### src/rtl/integral_stream_gen.sv
// Streaming integral-image generator: one registered S(x,y) (and optional squared sum) per accepted raster pixel.
// Line buffers hold the previous row's column integrals; a result appears the cycle after its pixel is accepted.
module integral_stream_gen #(
  parameter int PIX_W = 8,
  parameter int IMG_W = 20,
  parameter int IMG_H = 20,
  parameter int SQ_EN = 1
) (
  input  logic             Clk,
  input  logic             Reset_n,
  input  logic             in_valid,
  output logic             in_ready,
  input  logic [PIX_W-1:0] in_pix,
  input  logic             in_sof,
  output logic             out_valid,
  input  logic             out_ready,
  output logic [31:0]      out_sum,
  output logic [31:0]      out_sqsum,
  output logic [8:0]       out_col,
  output logic [8:0]       out_row,
  output logic             out_eol,
  output logic             out_eof,
  output logic             frame_done,
  output logic             frame_abort
);

  localparam int NPIX  = IMG_W * IMG_H;
  localparam int SUM_W = PIX_W + $clog2(NPIX + 1);
  localparam int SQ_W  = 2 * PIX_W + $clog2(NPIX + 1);
  localparam int AW    = $clog2(IMG_W);

  generate
    if (SUM_W > 32) begin : g_sum_w_err
      $error("integral_stream_gen: SUM_W exceeds 32 bits");
    end
    if ((SQ_EN != 0) && (SQ_W > 32)) begin : g_sq_w_err
      $error("integral_stream_gen: SQ_W exceeds 32 bits");
    end
  endgenerate

  typedef enum logic [1:0] {
    ST_IDLE   = 2'd0,
    ST_ACTIVE = 2'd1,
    ST_DONE   = 2'd2
  } state_t;

  state_t           state_q, state_d;
  logic             en_q, en_d;
  logic [8:0]       col_q, col_d;
  logic [8:0]       row_q, row_d;
  logic [SUM_W-1:0] rowacc_q, rowacc_d;
  logic             out_valid_q, out_valid_d;
  logic [31:0]      out_sum_q, out_sum_d;
  logic [8:0]       out_col_q, out_col_d;
  logic [8:0]       out_row_q, out_row_d;
  logic             out_eol_q, out_eol_d;
  logic             out_eof_q, out_eof_d;
  logic             frame_done_q, frame_done_d;
  logic             frame_abort_q, frame_abort_d;

  logic             in_fire, out_fire, proc;
  logic [8:0]       cur_col, cur_row;
  logic [AW-1:0]    idx;
  logic             last_col, last_row;
  logic [SUM_W-1:0] lb_rd, row_sum, sum_new;
  logic [SUM_W-1:0] lbuf_q [IMG_W];

  // en_q keeps the input closed for the cycle right after reset.
  always_comb begin
    in_ready = 1'b0;
    if (en_q) begin
      case (state_q)
        ST_IDLE:   in_ready = 1'b1;
        ST_ACTIVE: in_ready = !out_valid_q || out_ready;
        default:   in_ready = 1'b0;
      endcase
    end
  end

  always_comb begin
    in_fire  = in_valid && in_ready;
    out_fire = out_valid_q && out_ready;
    proc     = in_fire && ((state_q == ST_ACTIVE) || ((state_q == ST_IDLE) && in_sof));
    cur_col  = in_sof ? 9'd0 : col_q;
    cur_row  = in_sof ? 9'd0 : row_q;
    idx      = cur_col[AW-1:0];
    last_col = (cur_col == 9'(IMG_W - 1));
    last_row = (cur_row == 9'(IMG_H - 1));
    lb_rd    = lbuf_q[idx];
    // Row 0 ignores the line buffer, which also masks leftovers of an aborted frame.
    row_sum  = ((cur_col == 9'd0) ? '0 : rowacc_q) + SUM_W'(in_pix);
    sum_new  = ((cur_row == 9'd0) ? '0 : lb_rd) + row_sum;

    en_d          = 1'b1;
    state_d       = state_q;
    col_d         = col_q;
    row_d         = row_q;
    rowacc_d      = rowacc_q;
    out_valid_d   = out_valid_q;
    out_sum_d     = out_sum_q;
    out_col_d     = out_col_q;
    out_row_d     = out_row_q;
    out_eol_d     = out_eol_q;
    out_eof_d     = out_eof_q;
    frame_done_d  = 1'b0;
    frame_abort_d = 1'b0;

    if (out_fire) begin
      out_valid_d = 1'b0;
    end

    if (proc) begin
      out_valid_d   = 1'b1;
      rowacc_d      = row_sum;
      out_sum_d     = 32'(sum_new);
      out_col_d     = cur_col;
      out_row_d     = cur_row;
      out_eol_d     = last_col;
      out_eof_d     = last_col && last_row;
      frame_abort_d = (state_q == ST_ACTIVE) && in_sof;
      if (last_col) begin
        col_d = 9'd0;
        row_d = last_row ? 9'd0 : cur_row + 9'd1;
      end else begin
        col_d = cur_col + 9'd1;
        row_d = cur_row;
      end
      state_d = (last_col && last_row) ? ST_DONE : ST_ACTIVE;
    end

    if ((state_q == ST_DONE) && out_fire && out_eof_q) begin
      state_d      = ST_IDLE;
      frame_done_d = 1'b1;
    end
  end

  always_ff @(posedge Clk) begin
    if (!Reset_n) begin
      state_q       <= ST_IDLE;
      en_q          <= 1'b0;
      col_q         <= '0;
      row_q         <= '0;
      rowacc_q      <= '0;
      out_valid_q   <= 1'b0;
      out_sum_q     <= '0;
      out_col_q     <= '0;
      out_row_q     <= '0;
      out_eol_q     <= 1'b0;
      out_eof_q     <= 1'b0;
      frame_done_q  <= 1'b0;
      frame_abort_q <= 1'b0;
    end else begin
      state_q       <= state_d;
      en_q          <= en_d;
      col_q         <= col_d;
      row_q         <= row_d;
      rowacc_q      <= rowacc_d;
      out_valid_q   <= out_valid_d;
      out_sum_q     <= out_sum_d;
      out_col_q     <= out_col_d;
      out_row_q     <= out_row_d;
      out_eol_q     <= out_eol_d;
      out_eof_q     <= out_eof_d;
      frame_done_q  <= frame_done_d;
      frame_abort_q <= frame_abort_d;
    end
  end

  always_ff @(posedge Clk) begin
    if (proc) begin
      lbuf_q[idx] <= sum_new;
    end
  end

  generate
    if (SQ_EN != 0) begin : g_sq
      logic [SQ_W-1:0] psq, rowsq_sum, sq_new, lbsq_rd;
      logic [SQ_W-1:0] rowsq_q, rowsq_d;
      logic [31:0]     out_sqsum_q, out_sqsum_d;
      logic [SQ_W-1:0] lbsq_q [IMG_W];

      always_comb begin
        psq         = SQ_W'(in_pix) * SQ_W'(in_pix);
        lbsq_rd     = lbsq_q[idx];
        rowsq_sum   = ((cur_col == 9'd0) ? '0 : rowsq_q) + psq;
        sq_new      = ((cur_row == 9'd0) ? '0 : lbsq_rd) + rowsq_sum;
        rowsq_d     = rowsq_q;
        out_sqsum_d = out_sqsum_q;
        if (proc) begin
          rowsq_d     = rowsq_sum;
          out_sqsum_d = 32'(sq_new);
        end
      end

      always_ff @(posedge Clk) begin
        if (!Reset_n) begin
          rowsq_q     <= '0;
          out_sqsum_q <= '0;
        end else begin
          rowsq_q     <= rowsq_d;
          out_sqsum_q <= out_sqsum_d;
        end
      end

      always_ff @(posedge Clk) begin
        if (proc) begin
          lbsq_q[idx] <= sq_new;
        end
      end

      assign out_sqsum = out_sqsum_q;
    end else begin : g_no_sq
      assign out_sqsum = 32'd0;
    end
  endgenerate

  assign out_valid   = out_valid_q;
  assign out_sum     = out_sum_q;
  assign out_col     = out_col_q;
  assign out_row     = out_row_q;
  assign out_eol     = out_eol_q;
  assign out_eof     = out_eof_q;
  assign frame_done  = frame_done_q;
  assign frame_abort = frame_abort_q;

endmodule
### config.mk
export PLATFORM = ihp-sg13g2
export DESIGN_NAME = integral_stream_gen
export DESIGN_NICKNAME = d
export VERILOG_FILES = /design/src/rtl/integral_stream_gen.sv
export SDC_FILE = /design/constraint.sdc
export NUM_CORES = 1
export LEC_CHECK = 0
export ABC_AREA = 1
export BUFFER_PORTS_ARGS = -buffer_cell sg13g2_buf_2
export CAP_MARGIN = 25
export CORE_ASPECT_RATIO = 1.2
export CORE_MARGIN = 30
export CORE_UTILIZATION = 30
export DETAILED_ROUTE_END_ITERATION = 10
export MAX_ROUTING_LAYER = Metal4
export PLACE_DENSITY = 0.49
export RECOVER_POWER = 100
export SLEW_MARGIN = 0
export SYNTH_ARGS = -nofsm -noshare
export SYNTH_HDL_FRONTEND = slang
export SYNTH_SLANG_ARGS = --single-unit
### constraint.sdc
create_clock -name Clk -period 7.1 [get_ports Clk]
set_input_delay 1.775 -clock Clk [delete_from_list [all_inputs] [get_ports Clk]]
set_output_delay 1.775 -clock Clk [all_outputs]
set_load 0.02 [all_outputs]
---- Word-level counts from Yosys, hierarchy flattened ----
Memories as Yosys holds them, arrays and structs flattened.
Index checks and enable logic that the tools add are counted.
storage, ports and cells
  bits in read-only memories .............. 0
  bits in writable memories ............... 840
  output and inout bits ................... 88
  bits in latches ......................... 0
  register bits after elaboration ......... 128
  logic and storage cells ................. 64
  memories ................................ 2
cells by class
  bitwise logic cells ..................... 1
  divide/modulo/power cells ............... 0
  multiply operators ...................... 1
  $lt $le $gt $ge ......................... 0
  multiplexer cells ....................... 18
  eq/ne operators ......................... 4
  shifts and indexed selects .............. 0
  reduce and logical (&&, ||, !) cells .... 17
  add/subtract/negate cells ............... 6
memories
  memory       words  width  rd ports  clocked after memory_dff  write ports  RTL line  RTL
  g_sq.lbsq_q  20     25     1         0                         1            180       logic [SQ_W-1:0] lbsq_q [IMG_W];
  lbuf_q       20     17     1         0                         1            66        logic [SUM_W-1:0] lbuf_q [IMG_W];
operators by type and width
  cell                   number
  $mux W25               2
  $mux W9                5
  $mux W17               2
  $add A25 B16 Y25       1
  $add A25 B25 Y25       1
  $add A9 B1 Y9 const B  2
  $eq A9 B5 Y1 const B   2
  $logic_not A9 Y1       2
  $add A17 B17 Y17       1
  $add A17 B8 Y17        1
  $mul A8 B8 Y16         1
  $logic_and A1 B1 Y1    8
  $mux W1                7
  $eq A2 B1 Y1 const B   1
  $eq A2 B2 Y1 const B   1
  $logic_not A2 Y1       1
  $logic_or A1 B1 Y1     2
  $mux W2                1
  $pmux W1 S2            1
  $reduce_and A2 Y1      1
  $reduce_bool A2 Y1     1
  $reduce_or A2 Y1       1
  $logic_not A1 Y1       1
  $not A1 Y1             1

---- Longest topological paths before layout ----
Gate-level depths: netlist of the first run.
  depth in word-level cells ............... 8
  depth in mapped cells ................... 57

---- Least setup slack after synthesis of the first run ----
OpenSTA, ideal clock, no wires.
  path kind ............................... input to register
  start point ............................. in in_sof
  end point ............................... mem g_sq.lbsq_q[10][24] in the netlist's numbering
  slack ................................... 1.650 ns
  stages on the path ...................... 49
  arrival ................................. 5.325 ns
  buffers on the path ..................... 11
  cells stage by stage .................... buf_16 > inv_8 > nand2_1 > buf_4 > nor2b_2 > buf_8 > nand3_1 > buf_4 > buf_16 > nand2_2 > xnor2_1 > nor2_1 > nand3b_1 > buf_4 > nand3_1 > buf_4 > nand2_2 > nand2_2 > [13 not listed] > nand2_2 > nand2_2 > nand2_2 > nand2_2 > nand3_1 > nand2b_2 > nor2_2 > xor2_1 > or2_1 > buf_1 > and2_1 > nand2_2 > nand2_1 > nand2_2 > nand2_2 > buf_8 > buf_16 > a21oi_2
between the ends
  longest elaborated chain between the ends .. 5
  elaborated cells between the ends (all ways) .. 14
  classes of those cells .................. add/sub: 2; mux: 6; reduce/logical: 5; memory: 1
ends and longest elaborated chain
  element                                                        RTL line  RTL
  start: declaration                                             14        input logic in_sof,
  $mux W9 / $logic_and A1 B1 Y1 (equally long branches)          84, 83
  $logic_not A9 Y1 / $logic_or A1 B1 Y1 (equally long branches)  185, 83
  $mux W25 / $logic_and A1 B1 Y1 (equally long branches)         185, 83
  $add A25 B16 Y25 / $mux W1 (equally long branches)             185, 206
  $add A25 B25 Y25 / $mux W1 (equally long branches)             186, 207
  end: declaration                                               180
Several ways; a longest one is shown, not always the timed one.

---- Worst setup path in the final report of the first run ----
  start point ............................. in in_sof
  end point ............................... mem lbuf_q[12][16] in the netlist's numbering
between the ends
  longest elaborated chain between the ends .. 5
  elaborated cells between the ends (all ways) .. 14
  classes of those cells .................. add/sub: 2; mux: 6; reduce/logical: 5; memory: 1
ends and longest elaborated chain
  element                                                        RTL line
  $mux W9 / $logic_and A1 B1 Y1 (equally long branches)          84, 83
  $logic_not A9 Y1 / $logic_or A1 B1 Y1 (equally long branches)  91, 83
  $mux W17 / $logic_and A1 B1 Y1 (equally long branches)         91, 83
  $add A17 B8 Y17 / $mux W1 (equally long branches)              91, 170
  $add A17 B17 Y17 / $mux W1 (equally long branches)             92, 171
  end: declaration                                               66
Several ways; a longest one is shown, not always the timed one.

==> results_dict.tcl, run 1 <==
set metrics [dict create \
    crit_arrival_ps 6730 \
    p_leak_uw 11.90 \
    grt-ovfl-total 0 \
    start_util 0.3023 \
    routed_wl_mm 209.6 \
    route.antenna.remaining_nets 0 \
    finalHoldViolations 0 \
    crit_fanout 8 \
    cts_root_buffer "buf_16" \
    metal2Wirelength_mm 107.8 \
    synth.avg_cell_area_um2 16.29 \
    routed-wl-metal3_mm 97.78 \
    slew_headroom 0.6765 \
    drive_gt1_frac 0.04255 \
    yosys_warnings 1 \
    die_area_um2 354100 \
    yosysTopAreaCell "dfrbpq_1" \
    ys_seq_area_frac 0.5527 \
    worst_slew_pin_slew_ps 811.3 \
    drt_iter0_markers 1673 \
    synth_top_area_frac 0.5527 \
    postCtsSetupRepairBufs 0 \
    dieWidth_um 548.2 \
    tns_ps 0 \
    synth_cells 5269 \
    htreeDepth 5 \
    rsz0062_at_grt "false" \
    ys_ff_latch 968 \
    final_common_cell "a21oi_1" \
    hold_class "flop to flop" \
    skew_ps 24.59 \
    hpwlAfterDp_mm 160.4 \
    final-max-slew-violation-count 0 \
    cts_tree "built" \
    synthXorXnorAreaFrac 0.02115 \
    final_nets 6588 \
    hold_end "frame_abort$_SDFF_PN0_" \
    viasPerCell 5.942 \
    crit_type "input port to flop" \
    gp_congestion 0.5964 \
    required_ps 7400 \
    post_cts_resized 0 \
    num_rows 154 \
    synthDistinctLibCells 38 \
    synthSimpleGateAreaFrac 0.1526 \
    route.metal4.wl_mm 4.042 \
    crit_path_frequent_cell "nand3_1" \
    hp-start "state_q[1]$_SDFFE_PP0P_" \
    reg2regPathDepth 34 \
    worstHoldPathCells 1 \
    rr_endpoint "lbuf_q[12][16]$_DFFE_PP_" \
    start_kind "input port" \
    core-area_um2 283900 \
    finalCritPeriodShare 0.9053 \
    synth.mux.area_fraction 0 \
    drv_cap 0 \
    insertion_delay_ps 430 \
    path_clk_slew_ps 30 \
    taps 0 \
    io_pins 101 \
    fp.dieH_um 645.9 \
    grt_max_degree 17 \
    drcViolationCount 0 \
    area_growth_pct 17.30 \
    reg2reg_from "col_q[1]$_SDFFE_PN0P_" \
    peakVddDrop_mv 3.962 \
    cpLargestDelayFamily "simple AND/OR/NAND/NOR gates" \
    min_period_ps 6428 \
    synth-compound-area-share 0.1986 \
    status "finished, violations left" \
    fill_cells 18330 \
    worstSetupEndpointType "flop" \
    mappedNetlistArea_um2 85820 \
    power_density_nw_per_um2 147.4 \
    port_buffers 78 \
    rrSetupSlack_ps 2060 \
    first_pass_iters 7 \
    num_vias 39100 \
    cpPeakStageDelay_ps 410 \
    setup_violations 0 \
    grt_usage 0.1041 \
    synth_comb_area_leader "compound AO/OA/AOI/OAI gates" \
    cts_buffer_depth 4 \
    drv_fanout 1 \
    cts.sinks 968 \
    crit_buf_inv 9 \
    cts_hold_buffers 0 \
    holdWs_ps 258.7 \
    grt_pass1_vias 40430 \
    grt_pass1_wl_mm 308.2 \
    diodes 0 \
    failed_checks "max-fanout violations" \
    routedWlPerCell_um 31.85 \
    crit_path_top_delay_cell "nor2_1" \
    cts-buffers-inserted 170 \
    layout_common_cells "a21oi_1, dfrbpq_1, tiehi" \
    synth_area_leaders "dfrbpq_1, a21oi_1, nor2_1" \
    antenna_found_initial 1 \
    fmax_mhz 155.6 \
]
==> flip-flops by register name, summed over array words and instances, names as in the netlist <==
signal	count
out_eol	1
state_q	2
out_valid	1
out_row	9
out_eof	1
en_q	1
col_q	9
g_sq.lbsq_q	500
out_sum	17
row_q	9
rowacc_q	17
frame_abort	1
frame_done	1
out_sqsum	25
g_sq.rowsq_q	25
out_col	9
lbuf_q	340
==> report_power, final <==
part           internal, uW  switching, uW
Clock                  3630           1800
Combinational           421           1020
Sequential             7830            113
Total                 11900           2940
==> per-layer routing <==
metal	global-route usage	part of all wire	vias up
Metal1	-	-	20290
Metal2	0.1770	0.51	18330
Metal3	0.1279	0.47	479
Metal4	0.001582	0.019	0
Metal5	-	0	-
==> metrics by stage <==
| stage | std cells | area, um2 | utilization | total power, uW | setup slack (ps) |
|---|---|---|---|---|---|
| floorplan | 6257 | 92990 | - | 9034 | 1650 |
| global placement | 6403 | 92970 | 0.3275 | 9467 | 419.3 |
| detailed placement | 6403 | 92970 | 0.3275 | 9475 | 382.5 |
| CTS | 6580 | 101000 | 0.3558 | 14920 | 932.0 |
| global route | 6580 | 100700 | 0.3546 | 15330 | 249.1 |
| finish | 6580 | 100700 | 0.3546 | 14830 | 672.5 |
==> area by class of cell <==
cell class,instances,area [um2],area share
multi-input combinational,3565,31800,0.3159
timing repair buffer,703,5262,0.05227
sequential,968,47420,0.4711
clock buffer,177,8029,0.07976
inverter,177,968.9,0.009625
tie,990,7185,0.07138
==> kinds of logic after synthesis <==
| kind of cell | count (synthesis) |
|---|---|
| xor gates and xnor gates | 125 |
| AOI/OAI and AO/OA | 1750 |
| DFF | 968 |
| other | 2 |
| and+or+nand+nor | 1690 |
| buffers and inverters | 734 |
==> worst max-delay path by stage <==
stage                 from                       endpoint  slack [ps]  depth (start not counted)
finish              in_sof       lbuf_q[12][16]$_DFFE_PP_         670                         36
global route        in_sof       lbuf_q[14][16]$_DFFE_PP_         250                         36
CTS                 in_sof   g_sq.lbsq_q[1][23]$_DFFE_PP_         930                         41
detailed placement  in_sof   g_sq.lbsq_q[1][23]$_DFFE_PP_         380                         41
global placement    in_sof   g_sq.lbsq_q[3][23]$_DFFE_PP_         420                         41
floorplan           in_sof  g_sq.lbsq_q[10][24]$_DFFE_PP_        1650                         49
==> Yosys cell counts <==
master,instances
nand2_1,381
xnor2_1,82
buf_8,8
a21oi_2,41
a21oi_1,1087
nor2b_2,3
o21ai_1,143
and4_1,1
nor2_2,4
nand2b_1,50
a221oi_1,14
tiehi,1
nor2_1,964
inv_8,1
and2_1,15
nor3_1,34
a22oi_1,444
inv_1,173
buf_1,291
a21o_1,21
nor3_2,1
nand4_1,3
buf_16,6
dfrbpq_1,968
nor2b_1,30
nand3b_1,6
tielo,1
inv_2,3
xor2_1,43
buf_4,105
buf_2,147
nand2_2,51
nand3_1,123
nand2b_2,3
nor4_1,9
or4_1,2
and3_1,3
or2_1,7
==> worst reg2reg max path, delay by kind of cell (launching register included) <==
kind            cells  stage delay, ps
simple gates       17            2180
buf+inv             8            1200
compound gates      8             980
xor+xnor            1             330
flops               1             230
No activity file was read; power rests on OpenSTA's default activity.
==> run 2: changes to the inputs <==
--- a/config.mk
+++ b/config.mk
@@ -13,7 +13,7 @@
 export CORE_UTILIZATION = 30
 export DETAILED_ROUTE_END_ITERATION = 10
 export MAX_ROUTING_LAYER = Metal4
-export PLACE_DENSITY = 0.49
+export PLACE_DENSITY = 0.45
 export RECOVER_POWER = 100
 export SLEW_MARGIN = 0
 export SYNTH_ARGS = -nofsm -noshare
==> constraint.sdc (replaced) <==
create_clock -name Clk -period 7.1 [get_ports Clk]
set_input_delay 0.355 -clock Clk [delete_from_list [all_inputs] [get_ports Clk]]
set_output_delay 0.355 -clock Clk [all_outputs]
set_load 0.02 [all_outputs]
==> results_dict.tcl, run 2 (same netlist as run 1, synthesis figures left out) <==
set metrics [dict create \
    grt_usage 0.1064 \
    postCtsSetupRepairBufs 0 \
    rsz0062_at_grt "false" \
    slew_headroom 0.6836 \
    finalCritPeriodShare 0.8402 \
    taps 0 \
    path_clk_slew_ps 30 \
    regMostFlops "g_sq.lbsq_q" \
    metal2Wirelength_mm 111.9 \
    multi_input_area_um2 31750 \
    drv_cap 0 \
    reg2regPathDepth 43 \
    tns_ps 0 \
    fill_cells 18330 \
    insertion_delay_ps 450 \
    grt_pass1_vias 40150 \
    routedWlPerCell_um 32.75 \
    status "finished, violations left" \
    start_util 0.3023 \
    crit_type "flop to flop" \
    dieWidth_um 548.2 \
    crit_fanout 8 \
    routed-wl-metal3_mm 99.54 \
    final-max-slew-violation-count 0 \
    diodes 0 \
    final_nets 6572 \
    htreeDepth 5 \
    dp_slack_ps 745.8 \
    num_rows 154 \
    route.antenna.remaining_nets 0 \
    worst_slew_pin_slew_ps 793.3 \
    hold_class "input port to flop" \
    port_buffers 78 \
    gp_congestion 0.5933 \
    num_vias 39110 \
    finalHoldViolations 0 \
    min_period_ps 5966 \
    cts_tree "built" \
    drt_iter0_markers 1644 \
    place_area_um2 92690 \
    die_area_um2 354100 \
    first_pass_iters 5 \
    hpwlAfterDp_mm 164.9 \
    crit_arrival_ps 6280 \
    setup_slack_ps 1134 \
    power_density_nw_per_um2 147.8 \
    grt_max_degree 17 \
    antenna_found_initial 3 \
    required_ps 7410 \
    cts_root_buffer "buf_16" \
    cts_buffer_depth 4 \
    layout_common_cells "a21oi_1, dfrbpq_1, tiehi" \
    cpLargestDelayFamily "simple AND/OR/NAND/NOR gates" \
    drive_gt1_frac 0.03885 \
    reg2reg_from "col_q[3]$_SDFFE_PN0P_" \
    final_common_cell "a21oi_1" \
    reg_top3 "g_sq.lbsq_q: 500 flops, lbuf_q: 340 flops" \
    cts_hold_buffers 1 \
    failed_checks "max-fanout violations" \
    cpPeakStageDelay_ps 460 \
    setup_violations 0 \
    fp.dieH_um 645.9 \
    start_kind "flop" \
    grt-ovfl-total 0 \
    stdcell_area_um2 100400 \
    io_pins 101 \
    hp-start "Reset_n" \
    post_cts_resized 0 \
    dp_cells 6386 \
    peakVddDrop_mv 4.417 \
    routed_wl_mm 215.0 \
    crit_path_frequent_cell "nand2_1" \
    grt_pass1_wl_mm 312.2 \
    startpoint "col_q[3]$_SDFFE_PN0P_" \
    skew_ps 34.85 \
    route.metal4.wl_mm 3.480 \
    seq_area_um2 47420 \
    p_leak_uw 11.91 \
    cts-buffers-inserted 170 \
    worstSetupEndpointType "flop" \
    critical_path_depth 43 \
    crit_buf_inv 3 \
    area_growth_pct 16.98 \
    largest_reg_flops 500 \
    drcViolationCount 0 \
    top_layer_used "Metal4" \
    instances_no_fill 6564 \
    fmax_mhz 167.6 \
    drv_fanout 1 \
    fin_util 0.3536 \
    crit_path_top_delay_cell "nand3_1" \
    worstHoldPathCells 3 \
    cts.sinks 968 \
    core-area_um2 283900 \
    viasPerCell 5.959 \
]
run 2: cell types whose count changed in the layout (fill, tap and decap cells not counted), sizes merged:
cell         delta
buf            -17
dlygate4sd3     +1
run 2: final cells by class:
type                            count  area share
Sequential cell                   968      0.4724
Inverter                          177    0.009760
Multi-Input combinational cell   3565      0.3162
Clock buffer                      177     0.07998
Tie cell                          990     0.07157
Timing Repair Buffer              687     0.05008
run 2: path summary, 6_finish.rpt:
check	endpoint	slack (ps)
max	g_sq.lbsq_q[12][22]$_DFFE_PP_	1130
min	col_q[7]$_SDFFE_PN0P_	240
max reg2reg	g_sq.lbsq_q[12][22]$_DFFE_PP_	1130
min reg2reg	frame_abort$_SDFF_PN0_	260
run 2: worst min-delay path, cell delays in order:
cell and delay [ps]:
buf_1 170, nand2_1 80, a21oi_1 30
run 2: metrics by stage:
step	total power [uW]	hold WS, ps
after global routing	15330	91.43
after detailed placement	9495	253.7
after floorplan	9034	239.7
final	14840	237.2
after global placement	9489	272.3
after CTS	14930	36.37
run 2: power by group:
part	internal, uW	switching (uW)
registers	7830	115
logic	419	1040
clock network	3630	1800
total	11900	2950
run 2: metal layers:
layer / up-vias / global-route usage
Metal2: 18420 / 0.1828
Metal3: 443 / 0.1303
Metal5: - / -
Metal4: 0 / 0.0002443
Metal1: 20250 / -
==> run 3: changes to the inputs <==
--- a/config.mk
+++ b/config.mk
@@ -13,7 +13,7 @@
 export CORE_UTILIZATION = 30
 export DETAILED_ROUTE_END_ITERATION = 10
 export MAX_ROUTING_LAYER = Metal4
-export PLACE_DENSITY = 0.45
+export PLACE_DENSITY = 0.47
 export RECOVER_POWER = 100
 export SLEW_MARGIN = 0
 export SYNTH_ARGS = -nofsm -noshare
==> constraint.sdc (replaced) <==
create_clock -name Clk -period 5.3 [get_ports Clk]
set_input_delay 0.265 -clock Clk [delete_from_list [all_inputs] [get_ports Clk]]
set_output_delay 0.265 -clock Clk [all_outputs]
set_load 0.02 [all_outputs]
==> results_dict.tcl, run 3 (same netlist as run 1, synthesis figures left out) <==
set metrics [dict create \
    regMostFlops "g_sq.lbsq_q" \
    drt_iter0_markers 1803 \
    finalHoldViolations 0 \
    crit_arrival_ps 5030 \
    htreeDepth 5 \
    required_ps 5600 \
    drv_fanout 1 \
    gp_congestion 0.5974 \
    reg2regPathDepth 42 \
    diodes 0 \
    routed_wl_mm 216.8 \
    crit_path_frequent_cell "nand2_1" \
    cts.sinks 968 \
    p_leak_uw 11.88 \
    internal_power_uw 15940 \
    num_rows 154 \
    dp_cells 6436 \
    cts-buffers-inserted 170 \
    hold_class "input port to flop" \
    insertion_delay_ps 440 \
    viasPerCell 5.986 \
    crit_path_top_delay_cell "buf_1" \
    start_kind "flop" \
    rsz0062_at_grt "false" \
    area_growth_pct 17.71 \
    tns_ps 0 \
    multi_input_area_um2 31780 \
    grt_pass1_wl_mm 316.1 \
    routedWlPerCell_um 32.70 \
    drv_cap 0 \
    first_pass_iters 4 \
    route.antenna.remaining_nets 0 \
    finalCritPeriodShare 0.8941 \
    cpPeakStageDelay_ps 300 \
    failed_checks "max-fanout violations" \
    final_nets 6636 \
    rr_endpoint "g_sq.lbsq_q[1][23]$_DFFE_PP_" \
    crit_type "flop to flop" \
    worst_slew_pin_slew_ps 854.4 \
    slew_headroom 0.6592 \
    cts_root_buffer "buf_16" \
    drive_gt1_frac 0.04390 \
    holdWs_ps 170.1 \
    reg2reg_from "col_q[1]$_SDFFE_PN0P_" \
    combPwrFrac 0.100 \
    cts_tree "built" \
    path_clk_slew_ps 30 \
    grt-ovfl-total 0 \
    io_pins 101 \
    layout_common_cells "a21oi_1, dfrbpq_1, tiehi" \
    fp.dieH_um 645.9 \
    worstHoldPathCells 3 \
    dieWidth_um 548.2 \
    instances_no_fill 6628 \
    clkPwrFrac 0.366 \
    crit_fanout 8 \
    worstSetupEndpointType "flop" \
    grt_max_degree 17 \
    status "finished, violations left" \
    grt_pass1_vias 40840 \
    fin_util 0.3558 \
    skew_ps 23.28 \
    power_density_nw_per_um2 197.5 \
    port_buffers 78 \
    hp-start "in_valid" \
    hpwlAfterDp_mm 164.1 \
    start_util 0.3023 \
    peakVddDrop_mv 9.590 \
    final_common_cell "a21oi_1" \
    rrSetupSlack_ps 560 \
    taps 0 \
    num_vias 39670 \
    drcViolationCount 0 \
    min_period_ps 4739 \
    largest_reg_flops 500 \
    seq_area_um2 47420 \
    core-area_um2 283900 \
    fill_cells 18250 \
    setup_violations 0 \
    p_sw_frac 0.2006 \
    hold_end "frame_abort$_SDFF_PN0_" \
    cts_buffer_depth 4 \
    grt_usage 0.1074 \
    die_area_um2 354100 \
    seq_power_share 0.534 \
    final-max-slew-violation-count 0 \
    fmax_mhz 211.0 \
    p_switching_uw 4002 \
    reg_top3 "g_sq.lbsq_q: 500 flops, lbuf_q: 340 flops" \
    antenna_found_initial 1 \
]
==> run 3: cell count changes in the layout (fill, tap and decap cells not counted), sizes merged <==
cell         previous run  this run
buf                   863       926
dlygate4sd3             1         2
==> run 3: repair_timing <==
item                                    4_1_cts  5_1_grt
endpoints found under the setup margin        0      123
hold buffers                                  2        0
setup buffers                                 0       13
endpoints found under the hold margin         6        0
resized for setup                             0        1
==> run 3: worst max-delay path by stage <==
stage                                          endpoint  cells past startpoint                  start
after floorplan           g_sq.lbsq_q[10][24]$_DFFE_PP_                     49                 in_sof
after global placement         lbuf_q[11][15]$_DFFE_PP_                     34                 in_sof
after detailed placement        lbuf_q[4][16]$_DFFE_PP_                     35                 in_sof
after CTS                       lbuf_q[4][16]$_DFFE_PP_                     33  col_q[1]$_SDFFE_PN0P_
after global routing      g_sq.lbsq_q[16][21]$_DFFE_PP_                     39  col_q[1]$_SDFFE_PN0P_
final                      g_sq.lbsq_q[1][23]$_DFFE_PP_                     42  col_q[1]$_SDFFE_PN0P_
==> run 3: area by class of cell <==
class / count / area share
tie: 990 / 0.07113
clock buffer: 177 / 0.07948
sequential: 968 / 0.4694
multi-input combinational: 3565 / 0.3146
inverter: 177 / 0.009699
timing repair buffer: 751 / 0.05561
==> run 3: through the flow <==
stage                     area [um2]  setup WS (ps)  total power [uW]
after floorplan                92990           1360             12100
after global placement         93180          226.7             12740
after detailed placement       93180          188.8             12750
after CTS                     101200          338.9             20050
after global routing          101000          31.10             20600
final                         101000          561.2             19950
==> run 3: worst max-delay path, delay by kind of cell (launching register included) <==
kind / cells / cell delay (ps)
compound gates: 3 / 270
flops: 1 / 210
xor+xnor: 1 / 140
buf+inv: 9 / 1740
simple gates: 29 / 2250
==> run 3: power by group through the flow <==
stage / Clock, uW / Sequential (uW) / Combinational [uW]
6_report: 7300 / 10600 / 2000
5_1_grt: 7650 / 10700 / 2270
4_1_cts: 7370 / 10600 / 2030
3_5_place_dp: 0 / 10700 / 2030
3_3_place_gp: 0 / 10700 / 2020
2_1_floorplan: 0 / 10700 / 1410
==> run 3: routing by layer <==
layer,wire [um],track usage,vias up
Metal1,-,-,20390
Metal4,4475,0.0008957,0
Metal5,0,-,-
Metal3,101200,0.1319,536
Metal2,111100,0.1833,18750
